$ cat src/rtl/ps2_host_tx.sv
// PS/2 host-to-device transmitter: runs the inhibit/request handshake, then shifts
// one command byte out on the device's clock and checks the device's acknowledge bit.
module ps2_host_tx #(
    parameter int INHIBIT_CYCLES = 12000,
    parameter int REQ_CYCLES     = 100,
    parameter int FILTER_LEN     = 8,
    parameter int TIMEOUT_CYCLES = 2000000
) (
    input  logic       clk,
    input  logic       rstn,
    input  logic       PS2_clk,
    input  logic       PS2_data,
    output logic       ps2_clk_oe,
    output logic       ps2_data_oe,
    input  logic [7:0] tx_data,
    input  logic       tx_valid,
    output logic       tx_ready,
    output logic       busy,
    output logic       done,
    output logic       err
);

    localparam int CNT_MAX = (INHIBIT_CYCLES > REQ_CYCLES) ? INHIBIT_CYCLES : REQ_CYCLES;
    localparam int CW      = $clog2(CNT_MAX + 1);
    localparam int TW      = $clog2(TIMEOUT_CYCLES + 1);
    localparam int FW      = $clog2(FILTER_LEN + 1);

    localparam logic [CW-1:0] INHIBIT_LAST = CW'(INHIBIT_CYCLES - 1);
    localparam logic [CW-1:0] REQ_LAST     = CW'(REQ_CYCLES - 1);
    localparam logic [TW-1:0] TIMEOUT_LAST = TW'(TIMEOUT_CYCLES - 1);
    localparam logic [FW-1:0] FILTER_LAST  = FW'(FILTER_LEN - 1);

    typedef enum logic [2:0] {
        S_IDLE,
        S_INHIBIT,
        S_REQ,
        S_SEND,
        S_ACK,
        S_WAIT_IDLE,
        S_DONE,
        S_FAIL
    } state_t;

    state_t        state_q, state_d;
    logic [1:0]    clk_sync_q, clk_sync_d;
    logic [1:0]    data_sync_q, data_sync_d;
    logic          filt_q, filt_d;
    logic [FW-1:0] filt_cnt_q, filt_cnt_d;
    logic          fall_q, fall_d;
    logic [9:0]    frame_q, frame_d;
    logic [CW-1:0] cnt_q, cnt_d;
    logic [TW-1:0] to_cnt_q, to_cnt_d;
    logic [3:0]    bit_cnt_q, bit_cnt_d;
    logic          clk_oe_q, clk_oe_d;
    logic          data_oe_q, data_oe_d;
    logic          busy_q, busy_d;
    logic          tx_ready_q, tx_ready_d;
    logic          done_q, done_d;
    logic          err_q, err_d;

    // The filtered clock only flips after FILTER_LEN consecutive samples disagree with it.
    always_comb begin
        clk_sync_d  = {clk_sync_q[0], PS2_clk};
        data_sync_d = {data_sync_q[0], PS2_data};
        filt_d      = filt_q;
        filt_cnt_d  = '0;
        if (clk_sync_q[1] != filt_q) begin
            if (filt_cnt_q == FILTER_LAST) begin
                filt_d = clk_sync_q[1];
            end else begin
                filt_cnt_d = filt_cnt_q + 1'b1;
            end
        end
        fall_d = filt_q & ~filt_d;
    end

    always_comb begin
        state_d   = state_q;
        frame_d   = frame_q;
        cnt_d     = cnt_q;
        to_cnt_d  = to_cnt_q;
        bit_cnt_d = bit_cnt_q;
        data_oe_d = data_oe_q;

        case (state_q)
            S_IDLE: begin
                if (tx_valid && tx_ready_q) begin
                    frame_d   = {1'b1, ~^tx_data, tx_data};
                    cnt_d     = '0;
                    to_cnt_d  = '0;
                    bit_cnt_d = '0;
                    state_d   = S_INHIBIT;
                end
            end
            S_INHIBIT: begin
                cnt_d = cnt_q + 1'b1;
                if (cnt_q == INHIBIT_LAST) begin
                    cnt_d     = '0;
                    data_oe_d = 1'b1;
                    state_d   = S_REQ;
                end
            end
            S_REQ: begin
                cnt_d = cnt_q + 1'b1;
                if (cnt_q == REQ_LAST) begin
                    cnt_d    = '0;
                    to_cnt_d = '0;
                    state_d  = S_SEND;
                end
            end
            S_SEND: begin
                to_cnt_d = to_cnt_q + 1'b1;
                if (fall_q) begin
                    data_oe_d = ~frame_q[0];
                    frame_d   = {1'b1, frame_q[9:1]};
                    bit_cnt_d = bit_cnt_q + 1'b1;
                    if (bit_cnt_q == 4'd9) begin
                        state_d = S_ACK;
                    end
                end
            end
            S_ACK: begin
                to_cnt_d = to_cnt_q + 1'b1;
                if (fall_q) begin
                    state_d = data_sync_q[1] ? S_FAIL : S_WAIT_IDLE;
                end
            end
            S_WAIT_IDLE: begin
                to_cnt_d = to_cnt_q + 1'b1;
                if (filt_q && data_sync_q[1]) begin
                    state_d = S_DONE;
                end
            end
            S_DONE:  state_d = S_IDLE;
            S_FAIL:  state_d = S_IDLE;
            default: state_d = S_IDLE;
        endcase

        // A device that stops clocking must not hang the host forever.
        if ((state_q == S_SEND || state_q == S_ACK || state_q == S_WAIT_IDLE) &&
            to_cnt_q == TIMEOUT_LAST) begin
            state_d = S_FAIL;
        end

        if (!(state_d == S_REQ || state_d == S_SEND || state_d == S_ACK ||
              state_d == S_WAIT_IDLE)) begin
            data_oe_d = 1'b0;
        end

        clk_oe_d   = (state_d == S_INHIBIT) || (state_d == S_REQ);
        busy_d     = (state_d != S_IDLE);
        tx_ready_d = (state_d == S_IDLE);
        done_d     = (state_d == S_DONE);
        err_d      = (state_d == S_FAIL);
    end

    always_ff @(posedge clk or negedge rstn) begin
        if (!rstn) begin
            state_q     <= S_IDLE;
            clk_sync_q  <= 2'b11;
            data_sync_q <= 2'b11;
            filt_q      <= 1'b1;
            filt_cnt_q  <= '0;
            fall_q      <= 1'b0;
            frame_q     <= 10'h3FF;
            cnt_q       <= '0;
            to_cnt_q    <= '0;
            bit_cnt_q   <= '0;
            clk_oe_q    <= 1'b0;
            data_oe_q   <= 1'b0;
            busy_q      <= 1'b0;
            tx_ready_q  <= 1'b1;
            done_q      <= 1'b0;
            err_q       <= 1'b0;
        end else begin
            state_q     <= state_d;
            clk_sync_q  <= clk_sync_d;
            data_sync_q <= data_sync_d;
            filt_q      <= filt_d;
            filt_cnt_q  <= filt_cnt_d;
            fall_q      <= fall_d;
            frame_q     <= frame_d;
            cnt_q       <= cnt_d;
            to_cnt_q    <= to_cnt_d;
            bit_cnt_q   <= bit_cnt_d;
            clk_oe_q    <= clk_oe_d;
            data_oe_q   <= data_oe_d;
            busy_q      <= busy_d;
            tx_ready_q  <= tx_ready_d;
            done_q      <= done_d;
            err_q       <= err_d;
        end
    end

    assign ps2_clk_oe  = clk_oe_q;
    assign ps2_data_oe = data_oe_q;
    assign busy        = busy_q;
    assign tx_ready    = tx_ready_q;
    assign done        = done_q;
    assign err         = err_q;

endmodule

$ cat config.mk
export PLATFORM = ihp-sg13g2
export DESIGN_NAME = ps2_host_tx
export DESIGN_NICKNAME = d
export VERILOG_FILES = /design/src/rtl/ps2_host_tx.sv
export SDC_FILE = /design/constraint.sdc
export NUM_CORES = 1
export LEC_CHECK = 0
export ABC_AREA = 1
export BUFFER_PORTS_ARGS = -buffer_cell sg13g2_buf_2
export CORE_ASPECT_RATIO = 1.25
export CORE_UTILIZATION = 35
export DETAILED_ROUTE_END_ITERATION = 8
export HOLD_SLACK_MARGIN = 0.06
export PLACE_DENSITY = 0.54
export SYNTH_ARGS = -nofsm -noshare
export SYNTH_HDL_FRONTEND = slang
export SYNTH_SLANG_ARGS = --single-unit
$ cat constraint.sdc
create_clock -name clk -period 1.8 [get_ports clk]
set_clock_uncertainty 0.1 [all_clocks]
set_input_delay 0 -clock clk [delete_from_list [all_inputs] [get_ports clk]]
set_output_delay 0 -clock clk [all_outputs]
set_load 0.05 [all_outputs]
Word level (Yosys, flattened, before mapping)

Index checks and enable logic that the tools add are counted.
W data, S select, Z words.

Equality and inequality tests: 26
Reduce and logical (&&, ||, !) cells: 22
Bitwise operators: 3
Mux-type cells: 31
Add/subtract/negate cells: 4

Operators with widths:

| kind                    | number |
|---|---|
| $pmux W21 S3            | 1 |
| $mux W14                | 3 |
| $mux W21                | 2 |
| $pmux W14 S3            | 1 |
| $eq A3 B3 Y1 const B    | 8 |
| $mux W3                 | 8 |
| $add A21 B1 Y21 const B | 1 |
| $eq A21 B21 Y1 const B  | 1 |
| $pmux W3 S7             | 1 |
| $mux W10                | 2 |
| $pmux W10 S2            | 1 |
| $mux W4                 | 4 |
| $add A14 B1 Y14 const B | 1 |
| $eq A14 B14 Y1 const B  | 1 |
| $eq A14 B7 Y1 const B   | 1 |
| $eq A3 B2 Y1 const B    | 4 |
| $reduce_and A3 Y1       | 3 |
| $reduce_bool A3 Y1      | 3 |
| $add A4 B1 Y4 const B   | 2 |
| $pmux W4 S2             | 1 |
| $reduce_xnor A8 Y1      | 1 |
| $eq A3 B1 Y1 const B    | 2 |
| $logic_not A3 Y1        | 2 |
| $logic_or A1 B1 Y1      | 6 |
| other kinds (16)        | 26 |

Logic and storage cells: 102
Bits in registers: 68
Output and inout bits: 6

Longest topological paths before layout

Gate-level depths: netlist of run 1.

Depth in word-level cells: 11
Gate-level depth with buffers: 13
Mapped depth without buffers: 13

Worst setup path after synthesis of run 1

OpenSTA, ideal clock, no wires.

Path type: register -> register
From: register tx_ready_q (netlist: tx_ready)
To: register to_cnt_q[20]
Required time: 1.581 ns
Stages on the path, launching flop included: 11
Data arrival time: 1.213 ns
Period minus slack after synthesis: 1.432 ns
Setup slack: 0.368 ns
Path through: dfrbpq_1 inv_1 a21oi_1 nor2_2 nand3_1 nor3_2 nand3_1 nor2b_2 nand2_2 nand2b_2 nor2b_2

Word-level cells in the longest chain between the ends: 3

Ends and longest elaborated chain:

| what                               | RTL line | source |
|---|---|---|
| start: declaration                 | 57       | `logic tx_ready_q, tx_ready_d;` |
| start signal: assignment           | 189      | `tx_ready_q <= tx_ready_d;` |
| $logic_and A1 B1 Y1                | 87       | `if (tx_valid && tx_ready_q) begin` |
| $ne A2 B2 Y1 (no source line)      | --       |  |
| $reduce_and A3 Y1 (no source line) | --       |  |
| end signal: assignment             | 184      | `to_cnt_q <= to_cnt_d;` |
| end: declaration                   | 52       | `logic [TW-1:0] to_cnt_q, to_cnt_d;` |

No other way between the ends.
A chain may end at the register's enable or synchronous reset.

Worst setup path in the final report of run 1

From: register to_cnt_q[3]
To: register to_cnt_q[20]

Word-level cells in the longest chain between the ends: 2

Ends and longest elaborated chain:

| what            | RTL line      | source |
|---|---|---|
| $add A21 B1 Y21 | 112, 123, 129 |  |
| $pmux W21 S3    | 85            | `case (state_q)` |

No other way between the ends.

==> results of run 1 <==
## cell type report
class | instances | area (µm²) | share of cell area
Inverter | 56 | 312.1 | 0.04266
Sequential cell | 67 | 3282 | 0.4487
Timing Repair Buffer | 56 | 557.0 | 0.07614
Clock inverter | 13 | 70.76 | 0.009673
Clock buffer | 17 | 749.3 | 0.1024
Multi-Input combinational cell | 264 | 2344 | 0.3204
## flip-flops by register name, indices dropped and copies added (netlist names)
name,flops
bit_cnt_q,4
busy,1
clk_sync_q,2
cnt_q,14
data_sync_q,2
done,1
err,1
fall_q,1
filt_cnt_q,4
filt_q,1
frame_q,9
ps2_clk_oe,1
ps2_data_oe,1
state_q,3
to_cnt_q,21
tx_ready,1
## per-layer routing
metal | global-route usage | wire length, µm | vias up
Metal2 | 0.1332 | 5508 | 1228
Metal4 | 0 | 114 | 0
Metal3 | 0.07807 | 3976 | 26
Metal1 | - | - | 1472
Metal5 | 0 | 0 | -
## power by group
| part | switching (W) | total (W) | internal [W] |
|---|---|---|---|
| combinational | 0.0000567 | 0.000111 | 0.0000543 |
| sequential | 0.0000188 | 0.00202 | 0.00200 |
| clock | 0.000545 | 0.00189 | 0.00135 |
| total | 0.000620 | 0.00403 | 0.00341 |
## stage by stage
step	util	hold WS (ps)
after floorplan	-	-49.16
after global placement	0.3757	7.495
after detailed placement	0.3757	10.92
final	0.4385	71.98
after global routing	0.4385	66.01
after CTS	0.4376	60.04
## what timing repair did
item / 4_1_cts / 5_1_grt
endpoints found under the setup margin: 0 / 1
hold endpoints to repair: 24 / 0
setup buffers: 0 / 2
hold buffers: 13 / 0
## worst max-delay path, delay by kind of cell, from the launching register on
family,cells,cell delay (ps)
flops,1,190
simple gates,11,1170
## cell usage after synthesis
| master | instances | area, µm² |
|---|---|---|
| a21oi_1 | 16 | 145.2 |
| nand2b_1 | 2 | 18.14 |
| nand2_1 | 53 | 384.7 |
| nor2b_2 | 3 | 38.10 |
| nand3_1 | 8 | 72.58 |
| or3_1 | 1 | 12.70 |
| and3_1 | 3 | 38.10 |
| nand2b_2 | 1 | 14.52 |
| nand4_1 | 7 | 76.20 |
| nor3_2 | 3 | 48.99 |
| nor2b_1 | 9 | 81.65 |
| inv_2 | 4 | 29.03 |
| nor2_1 | 63 | 457.2 |
| nand2_2 | 7 | 76.20 |
| and4_1 | 1 | 14.52 |
| dfrbpq_1 | 67 | 3282 |
| nor4_1 | 4 | 43.55 |
| nor2_2 | 6 | 65.32 |
| a22oi_1 | 1 | 10.85 |
| buf_1 | 3 | 21.77 |
| and2_1 | 3 | 27.22 |
| nor3_1 | 36 | 326.6 |
| inv_1 | 52 | 283.0 |
| xnor2_1 | 9 | 130.6 |
| buf_4 | 1 | 14.52 |
| o21ai_1 | 26 | 235.9 |
| a21o_1 | 2 | 25.40 |
## cell families (layout without fill, tap and decap cells)
kind of cell / Yosys count / after routing / synth area share
compound gates: 45 / 45 / 0.06984
xor+xnor: 9 / 9 / 0.02186
buf+inv: 60 / 142 / 0.05831
flops: 67 / 67 / 0.5494
simple gates: 210 / 210 / 0.3006
## worst min path at each step
stage / startpoint / end / slack, ps / depth (start not counted)
2_1_floorplan: PS2_clk / clk_sync_q[0] / -50 / 1
3_3_place_gp: PS2_clk / clk_sync_q[0] / 7 / 2
3_5_place_dp: PS2_clk / clk_sync_q[0] / 10 / 2
4_1_cts: PS2_clk / clk_sync_q[0] / 60 / 3
5_1_grt: PS2_clk / clk_sync_q[0] / 70 / 3
6_report: PS2_clk / clk_sync_q[0] / 70 / 3
==> key figures, run 1 <==
Detailed routing
  – Total iterations of the first detailed-routing run: 4
  – Final Routed Wirelength: 9599 µm
  – Number of remaining DRC errors: 0
  – Number of DRC markers after the initial detailed-route iteration: between 90 and 100
  – Routed length per instance: ~20 µm
  – Count of nets left with antenna violations after detail routing: 0
  – Total vias in the final route: ~2,700
  – Post-DR vias/cell: roughly 5.8

Global routing
  – GRT overflow: 0
  – Antenna violations before repair: 0
  – GRT Overall Usage: 0.05117
  – Vias in the first global route: 2,810
  – Pin count of the biggest net entering global routing: 17
  – Global-route wire length before repair: about 16,000 µm

STA
  – RSZ-0062 raised after global routing: no
  – Pins over their fanout limit: 1
  – Number of setup violations in the final report: 0
  – Peak Freq: around 630 MHz
  – Final period demand of the worst path: approximately 1600 ps
  – Count of endpoints failing hold in the final timing report: 0
  – Least-Margin Pin Slew: around 240 ps
  – Final sum of negative setup slack: 0 ps
  – Max-slew headroom: 0.9043
  – Post-route worst setup slack: roughly 220 ps
  – Fraction of the cycle the final worst path needs: 0.8793
  – Number of pins exceeding their max-slew limit in the final report: 0

Clock network
  – Deepest level of the CTS H-tree: 4
  – Clock insertion delay at the later pin of the skew report: ~290 ps
  – Clk sinks: 67
  – Worst-path clk slew: around 30 ps
  – Max Buffers Root-to-Sink: 2
  – CTS tree: done
  – Count of instances resized after the clock tree is built: 0
  – Root buffer cell: buf_8
  – Inserted Clock Buffers: 17

Die
  – Total die area: around 0.027 mm²
  – Total number of tap cells: 0
  – Initial Util: 0.3581
  – Die span in y: about 180 µm
  – CORE AREA: 0.01669 mm²
  – Count of pins on the block boundary: 19
  – DIE WIDTH: between 150 and 200 µm
  – Cell row count: 38

Critical path
  – FF-to-FF setup slack: about 220 ps
  – Capture instance of the worst register-to-register path: to_cnt_q[20]
  – Arrival time of the worst setup path: 1650 ps
  – Worst setup path startpoint: to_cnt_q[3]
  – Register-to-Register Path Depth: 11
  – Slowest CP cell: dfrbpq_1
  – Cells along the critical path: nand2_1, nor2b_2, nand3_1, nor2b_1, nand3_1, nor3_2, nand3_1, nor2b_2, nand2_2, nand2b_2, nor2b_2
  – CP startpoint kind: flip-flop
  – Highest cell delay on the worst timing path: ~190 ps
  – Worst R2R Start: to_cnt_q[3]
  – Critical path peak fanout: 4
  – Last element of the critical path: to_cnt_q[20]
  – Kind of capture point of the worst setup path: flip-flop
  – Crit Path Class: reg -> reg
  – Required time of the critical path: about 1900 ps

Logic synthesis
  – Yosys warnings: 1
  – Register bit total from synthesis: 67
  – Average cell area after synthesis: between 15 and 20 µm²
  – Post-synthesis sequential area ratio: 0.5494
  – Netlist Area Pre-Place: approximately 0.0060 mm²
  – Count of mapped cells out of synthesis: roughly 400
  – Post-Syn Nets: 404
  – Cell variety after synth: 27

Placement
  – Input/output buffers: 18
  – Cell Count Post-Placement: between 400 and 500
  – Placed wire-length estimate: about 7300 µm
  – Placement-stage worst setup slack: approximately 200 ps
  – Final weighted congestion in routability-driven placement: about 0.47
  – Placed cell area: around 0.0063 mm²

Final layout
  – Antenna diode count: 0
  – Share of post-route cells with drive strength above 1: 0.1247
  – Most common cell after layout, fill and taps aside: dfrbpq_1
  – Fillers: roughly 1,000
  – Fin nets: roughly 480
  – Number of standard cells in the layout, taps in and fillers out: roughly 470
  – Layout-stage area growth over the synthesis result: 22.44%
  – Leading cell types in the layout, fill and taps excluded: dfrbpq_1 (67), inv_1 (65), nor2_1 (63), nand2_1 (53), nor3_1 (36)
  – Final Instance Area: 0.007316 mm²

Run status
  – Failing checks: fanout limit
  – Status: finished, violations left

Power and ir drop
  – Leakage Power: ~630 nW
  – Power per cell area: about 550 mW/mm²
  – Total power consumption of the routed design: 0.004026 W
  – Max VDD drop: 7.099 mV

Flow run
  – Maxcap violations: 0

Hold path
  – Type of the most critical hold path: in -> reg
Power figures use the tool's default switching activity.
==> run 2, diff against run 1 <==
Settings changed: BUFFER_PORTS_ARGS -buffer_cell sg13g2_buf_2 to default, DONT_BUFFER_PORTS from default to 1, PLACE_DENSITY 0.54 to 0.53, SETUP_SLACK_MARGIN from default to 0.4.
==> run 2 against run 1 <==
  * The run still ends with fanout limit unresolved
  * Critical path depth rose by 4
  * Total power about the same
  * Critical path type unchanged
  * Design area rose by 9.1%
  * Sequential share of layout area is 3.4 points lower
==> key figures, run 2 (same netlist as run 1, synthesis figures left out) <==
Run status
  – Status: finished, violations left
  – Failing checks: fanout limit

Detailed routing
  – Metal2 wire length: 6479 µm (+18%)
  – Final Routed Wirelength: 10,770 µm (+12%)
  – Metal4 routed WL: 268 µm (+140%)
  – Number of remaining DRC errors: 0 (unchanged)
  – Detail Route Metal3 WL: 4024 µm (+1.2%)
  – Post-DR vias/cell: 5.603 (-2.8%)
  – Total vias in the final route: 2,891 (+6.1%)
  – Count of nets left with antenna violations after detail routing: 0 (unchanged)
  – Number of DRC markers after the initial detailed-route iteration: 166 (+80%)
  – Total iterations of the first detailed-routing run: 4 (unchanged)
  – Routed length per instance: 20.88 µm (+2.9%)

Global routing
  – Vias in the first global route: 2,824 (+0.50%)
  – Antenna violations before repair: 0 (unchanged)
  – Pin count of the biggest net entering global routing: 68 (+51)
  – Global-route wire length before repair: 16,910 µm (+4.5%)
  – GRT Overall Usage: 0.05438 (+0.003218)
  – GRT overflow: 0 (unchanged)

Critical path
  – Arrival time of the worst setup path: 1600 ps (-50 ps)
  – Required time of the critical path: 1880 ps (about the same)
  – CP startpoint kind: flip-flop
  – Worst R2R Start: cnt_q[2]
  – Critical path peak fanout: 3 (-1)
  – Crit Path Class: reg -> reg
  – Kind of capture point of the worst setup path: flip-flop
  – Worst setup path startpoint: cnt_q[2]

Power and ir drop
  – Power per cell area: 504.0 mW/mm² (-8.4%)
  – Leakage Power: 593.7 nW (-6.0%)
  – Max VDD drop: 4.605 mV (-35%)

Placement
  – Input/output buffers: 0 (-18)
  – Placed cell area: 0.006006 mm² (-4.2%)
  – Final weighted congestion in routability-driven placement: 0.4604 (-1.3%)
  – Cell Count Post-Placement: 396 (-7.5%)
  – Placed wire-length estimate: 6787 µm (-7.6%)

Die
  – Die span in y: 181.1 µm (unchanged)
  – Initial Util: 0.3581 (unchanged)
  – CORE AREA: 0.01669 mm² (unchanged)
  – Cell row count: 38 (unchanged)
  – DIE WIDTH: 151.9 µm (unchanged)
  – Total die area: 0.02750 mm² (unchanged)
  – Total number of tap cells: 0 (unchanged)
  – Count of pins on the block boundary: 19 (unchanged)

Clock network
  – Clock insertion delay at the later pin of the skew report: 300 ps (about the same)
  – Worst-path clk slew: 30 ps (about the same)
  – Deepest level of the CTS H-tree: 4 (unchanged)
  – CTS tree: done
  – Root buffer cell: buf_8
  – Clk sinks: 67 (unchanged)
  – Inserted Clock Buffers: 17 (unchanged)
  – Max Buffers Root-to-Sink: 2 (unchanged)

Final layout
  – Final Instance Area: 0.007982 mm² (+9.1%)
  – Flip-flop count of the largest register after layout: 21 (unchanged)
  – Share of post-route cells with drive strength above 1: 0.2578 (+0.1330)
  – Number of standard cells in the layout, taps in and fillers out: 516 (+9.1%)
  – Leading cell types in the layout, fill and taps excluded: buf_1 (65), inv_1 (57), dfrbpq_1 (50), nor2_1 (48), nand2_1 (39)
  – Largest register by flop count: to_cnt_q
  – Top flop regs: to_cnt_q (21), cnt_q (14), frame_q (9)
  – Antenna diode count: 0 (unchanged)
  – Fin nets: 518 (+9.1%)
  – Layout-stage area growth over the synthesis result: 33.59%
  – Most common cell after layout, fill and taps aside: buf_1

Flow run
  – Maxcap violations: 0 (unchanged)

STA
  – Fraction of the cycle the final worst path needs: 0.8427 (-0.03655)
  – Pins over their fanout limit: 2 (+1)
  – Peak Freq: 659.2 MHz (+4.3%)
  – Final sum of negative setup slack: 0 ps (unchanged)
  – RSZ-0062 raised after global routing: yes
  – Count of endpoints failing hold in the final timing report: 0 (unchanged)
  – Min Hold Slack: 91.71 ps (+19.73 ps)
  – Max-slew headroom: 0.8995 (-0.004839)
  – Least-Margin Pin Slew: 252.1 ps (+12.13 ps)
  – Number of pins exceeding their max-slew limit in the final report: 0 (unchanged)
  – Number of setup violations in the final report: 0 (unchanged)
  – Final period demand of the worst path: 1517 ps (-65.78 ps)

Hold path
  – Type of the most critical hold path: reg -> reg
  – Min-Delay Startpoint: data_sync_q[0]
==> run 2: routing by layer <==
| metal | vias up | GRT usage | part of all wire |
|---|---|---|---|
| Metal2 | 1284 | 0.1479 | 0.60 |
| Metal4 | 0 | 0.002144 | 0.025 |
| Metal3 | 51 | 0.07657 | 0.37 |
| Metal1 | 1556 | - | - |
| Metal5 | - | 0 | 0 |
==> run 2: stage by stage <==
step	utilization	setup WS [ps]	total power, W
2_1_floorplan	-	388.4	0.002086
3_3_place_gp	0.3599	204.4	0.002099
3_5_place_dp	0.3599	177.0	0.002101
4_1_cts	0.4431	335.0	0.004032
5_1_grt	0.4784	177.5	0.004143
6_report	0.4784	283.1	0.004023
==> run 2: power breakdown <==
part / total [W] / internal (W) / switching [W]
combinational: 0.000109 / 0.0000506 / 0.0000579
sequential: 0.00202 / 0.00200 / 0.0000191
clock: 0.00189 / 0.00135 / 0.000540
==> run 2: what timing repair did <==
item,4_1_cts,5_1_grt
hold endpoints to repair,97,67
endpoints found under the setup margin,29,39
setup buffers,34,41
hold buffers,13,2
resized for setup,30,58
pin swaps,12,31
==> run 2: worst max-delay path, stage by stage (launching register included) <==
cell and delay [ps]:
dfrbpq_2 190, nor2_1 80, nand2_1 70, nor2_2 60, nand2_2 70, buf_1 80
buf_1 70, buf_2 80, buf_1 60, buf_2 70, o21ai_1 90, or3_1 120
nor2b_1 40, nor2b_2 100, buf_2 80, nor2_2 40
==> run 2: final cells by class <==
class / instances / area, µm²
fill: 995 / 8704
timing repair buffer: 99 / 959.8
clock inverter: 13 / 70.76
clock buffer: 17 / 749.3
sequential: 67 / 3313
multi-input combinational: 264 / 2555
inverter: 56 / 333.9
==> run 2: path summary, 6_finish.rpt <==
path / endpoint / slack, ps / depth (start not counted)
max: err / 280 / 15
min: data_sync_q[1] / 90 / 0
max reg2reg: err / 280 / 15
min reg2reg: data_sync_q[1] / 90 / 0
max in group asynchronous: cnt_q[11] / 1240 / 2
min in group asynchronous: to_cnt_q[6] / 300 / 2
==> run 3, diff against run 2 <==
Clock period 1.8 ns to 1.4 ns, I/O delays scaled along.
==> run 3 against run 2 <==
  * The run ends with hold timing, fanout limit, setup timing unresolved
  * Clock-buffer cell count is 2 higher
  * Flip-flop and latch count did not move
  * Critical endpoint is now to_cnt_q[5]
  * Critical path depth is 1 lower
  * Largest power group unchanged
  * Critical path type unchanged
  * Largest cell class unchanged
  * Final cell count grew 7.4%
==> key figures, run 3 (same netlist as run 1, synthesis figures left out) <==
Power and ir drop
  – Internal power: 0.004385 W (+29%)
  – Max VDD drop: 12.19 mV (+160%)
  – Power per cell area: 595.6 mW/mm² (+18%)
  – Power dissipated by switching net loads: 0.0007785 W (+26%)
  – Part of the power in the clock network: 0.477 (+0.007)
  – Sequential share of power: 0.504 (about the same)
  – Total power consumption of the routed design: 0.005164 W (+28%)
  – Combinational power share: 0.019 (-0.008)
  – Switching Share: 0.1507 (-0.002718)
  – Leakage Power: 561.3 nW (-5.5%)

Clock network
  – Deepest level of the CTS H-tree: 4 (unchanged)
  – Root buffer cell: buf_8
  – Clk sinks: 67 (unchanged)
  – Inserted Clock Buffers: 17 (unchanged)
  – CTS Hold Buffers Added: 12 (-1)
  – Worst-path clk slew: 30 ps (about the same)
  – CTS tree: done
  – Max Buffers Root-to-Sink: 2 (unchanged)
  – Clock insertion delay at the later pin of the skew report: 300 ps (about the same)

Die
  – Total die area: 0.02750 mm² (unchanged)
  – Initial Util: 0.3581 (unchanged)
  – Count of pins on the block boundary: 19 (unchanged)
  – DIE WIDTH: 151.9 µm (unchanged)
  – Total number of tap cells: 0 (unchanged)
  – Die span in y: 181.1 µm (unchanged)
  – Cell row count: 38 (unchanged)
  – CORE AREA: 0.01669 mm² (unchanged)

Final layout
  – Number of standard cells in the layout, taps in and fillers out: 554 (+7.4%)
  – Antenna diode count: 0 (unchanged)
  – Leading cell types in the layout, fill and taps excluded: buf_1 (95), dfrbpq_1 (55), inv_1 (50), nor2_2 (36), nor2_1 (33)
  – Top flop regs: to_cnt_q (21), cnt_q (14), frame_q (9)
  – Fin nets: 554 (+6.9%)
  – Largest register by flop count: to_cnt_q
  – Flip-flop count of the largest register after layout: 21 (unchanged)
  – Layout-stage area growth over the synthesis result: 45.13%
  – End-of-flow core utilization: 0.5197 (+0.04132)
  – Most common cell after layout, fill and taps aside: buf_1
  – Share of post-route cells with drive strength above 1: 0.3520 (+0.09423)

Run status
  – Status: finished, violations left
  – Failing checks: hold timing, fanout limit, setup timing

Critical path
  – Kind of capture point of the worst setup path: flip-flop
  – Crit Path Class: reg -> reg
  – Arrival time of the worst setup path: 1550 ps (-50 ps)
  – Required time of the critical path: 1490 ps (-390 ps)
  – Count of buffer and inverter cells on the critical path: 3 (-3)
  – Critical path peak fanout: 4 (+1)
  – CP startpoint kind: flip-flop
  – Highest cell delay on the worst timing path: 190 ps (about the same)
  – Largest delay contributor family on the critical path: simple AND/OR/NAND/NOR gates
  – Critical Path Most Common Cell: nand2_2
  – Cells along the critical path: nor2_2, nand2_2, nor2_2, nand2_2, nand2_2, buf_1, buf_2, nand2_2, nor3_2, and2_1, nand2_2, nor2b_2, buf_1, nor3_2
  – Slowest CP cell: dfrbpq_2

Detailed routing
  – Total iterations of the first detailed-routing run: 4 (unchanged)
  – Post-DR vias/cell: 5.394 (-3.7%)
  – Count of nets left with antenna violations after detail routing: 0 (unchanged)
  – Routed length per instance: 20.98 µm (+0.48%)
  – Total vias in the final route: 2,988 (+3.4%)
  – Final Routed Wirelength: 11,620 µm (+7.9%)
  – Number of DRC markers after the initial detailed-route iteration: 205 (+23%)
  – Number of remaining DRC errors: 0 (unchanged)

Placement
  – Placed wire-length estimate: 7412 µm (+9.2%)
  – Final weighted congestion in routability-driven placement: 0.4607 (about the same)
  – Cell Count Post-Placement: 438 (+11%)
  – Input/output buffers: 0 (unchanged)
  – Placement-stage worst setup slack: -64.40 ps (-241.4 ps)

Flow run
  – Maxcap violations: 0 (unchanged)

STA
  – Max-slew headroom: 0.8987 (about the same)
  – Count of endpoints failing hold in the final timing report: 67 (+67)
  – Peak Freq: 685.8 MHz (+4.0%)
  – Pins over their fanout limit: 1 (-1)
  – Final sum of negative setup slack: -553.9 ps (-553.9 ps)
  – Number of setup violations in the final report: 27 (+27)
  – Least-Margin Pin Slew: 254.1 ps (+2.007 ps)
  – Fraction of the cycle the final worst path needs: 1.042 (+0.1988)
  – Min Hold Slack: -297.9 ps (-389.6 ps)
  – Final period demand of the worst path: 1458 ps (-58.79 ps)
  – Number of pins exceeding their max-slew limit in the final report: 0 (unchanged)
  – RSZ-0062 raised after global routing: yes
  – Post-route worst setup slack: -58.15 ps (-341.2 ps)

Global routing
  – GRT Overall Usage: 0.05971 (+0.005328)
  – Global-route wire length before repair: 18,940 µm (+12%)
  – Pin count of the biggest net entering global routing: 68 (unchanged)
  – GRT overflow: 0 (unchanged)
  – Antenna violations before repair: 0 (unchanged)
  – Vias in the first global route: 3,125 (+11%)

Hold path
  – Type of the most critical hold path: in -> async
[run 3: cell type report]
class	instances	area, µm²
clock buffer	19	763.9
clock inverter	13	70.76
fill	962	8014
inverter	56	353.8
multi-input combinational	264	2814
sequential	67	3304
timing repair buffer	135	1364
[run 3: metrics by stage]
step                      hold WS, ps  cell area, µm²
after floorplan                -49.16            6127
after global placement         -46.94            6454
after detailed placement       -46.48            6454
after CTS                      -263.5            8228
after global routing           -319.4            8671
final                          -297.9            8671
[run 3: worst reg2reg max path: stages, from the launching register on]
cell	delay [ps]
dfrbpq_2	190
nor2_2	70
nand2_2	60
nor2_2	70
nand2_2	70
nand2_2	50
buf_1	70
buf_2	80
nand2_2	90
nor3_2	110
and2_1	120
nand2_2	70
nor2b_2	70
buf_1	90
nor3_2	30
[run 3: per-layer routing]
metal	vias to the layer above	wire length, µm	part of all wire	global-route usage
Metal5	-	0	0	0
Metal2	1322	7147	0.61	0.1667
Metal1	1636	-	-	-
Metal3	30	4333	0.37	0.08233
Metal4	0	141	0.012	0.0003298
[run 3: worst paths after layout]
check	from	to	slack (ps)	cells after the start
min	rstn	to_cnt_q[4]	-300	0
min in group clk	tx_valid	to_cnt_q[19]	0	6
max	cnt_q[7]	to_cnt_q[5]	-60	14
max in group asynchronous	rstn	clk_sync_q[1]	1420	0
max reg2reg	cnt_q[7]	to_cnt_q[5]	-60	14
min reg2reg	data_sync_q[0]	data_sync_q[1]	90	0
[run 3: power by group through the flow]
stage	clock [W]	sequential (W)	combinational, W
6_report	0.00246	0.00260	0.0000996
5_1_grt	0.00260	0.00260	0.000114
4_1_cts	0.00250	0.00260	0.0000994
3_5_place_dp	0	0.00262	0.0000775
3_3_place_gp	0	0.00262	0.0000750
2_1_floorplan	0	0.00262	0.0000675
[run 3: repair_timing]
action / in CTS / in global routing
resized for setup: 86 / 48
endpoints found under the hold margin: 84 / 71
gates cloned: 0 / 0
setup endpoints to repair: 57 / 57
setup buffers: 47 / 25
pin swaps: 33 / 43
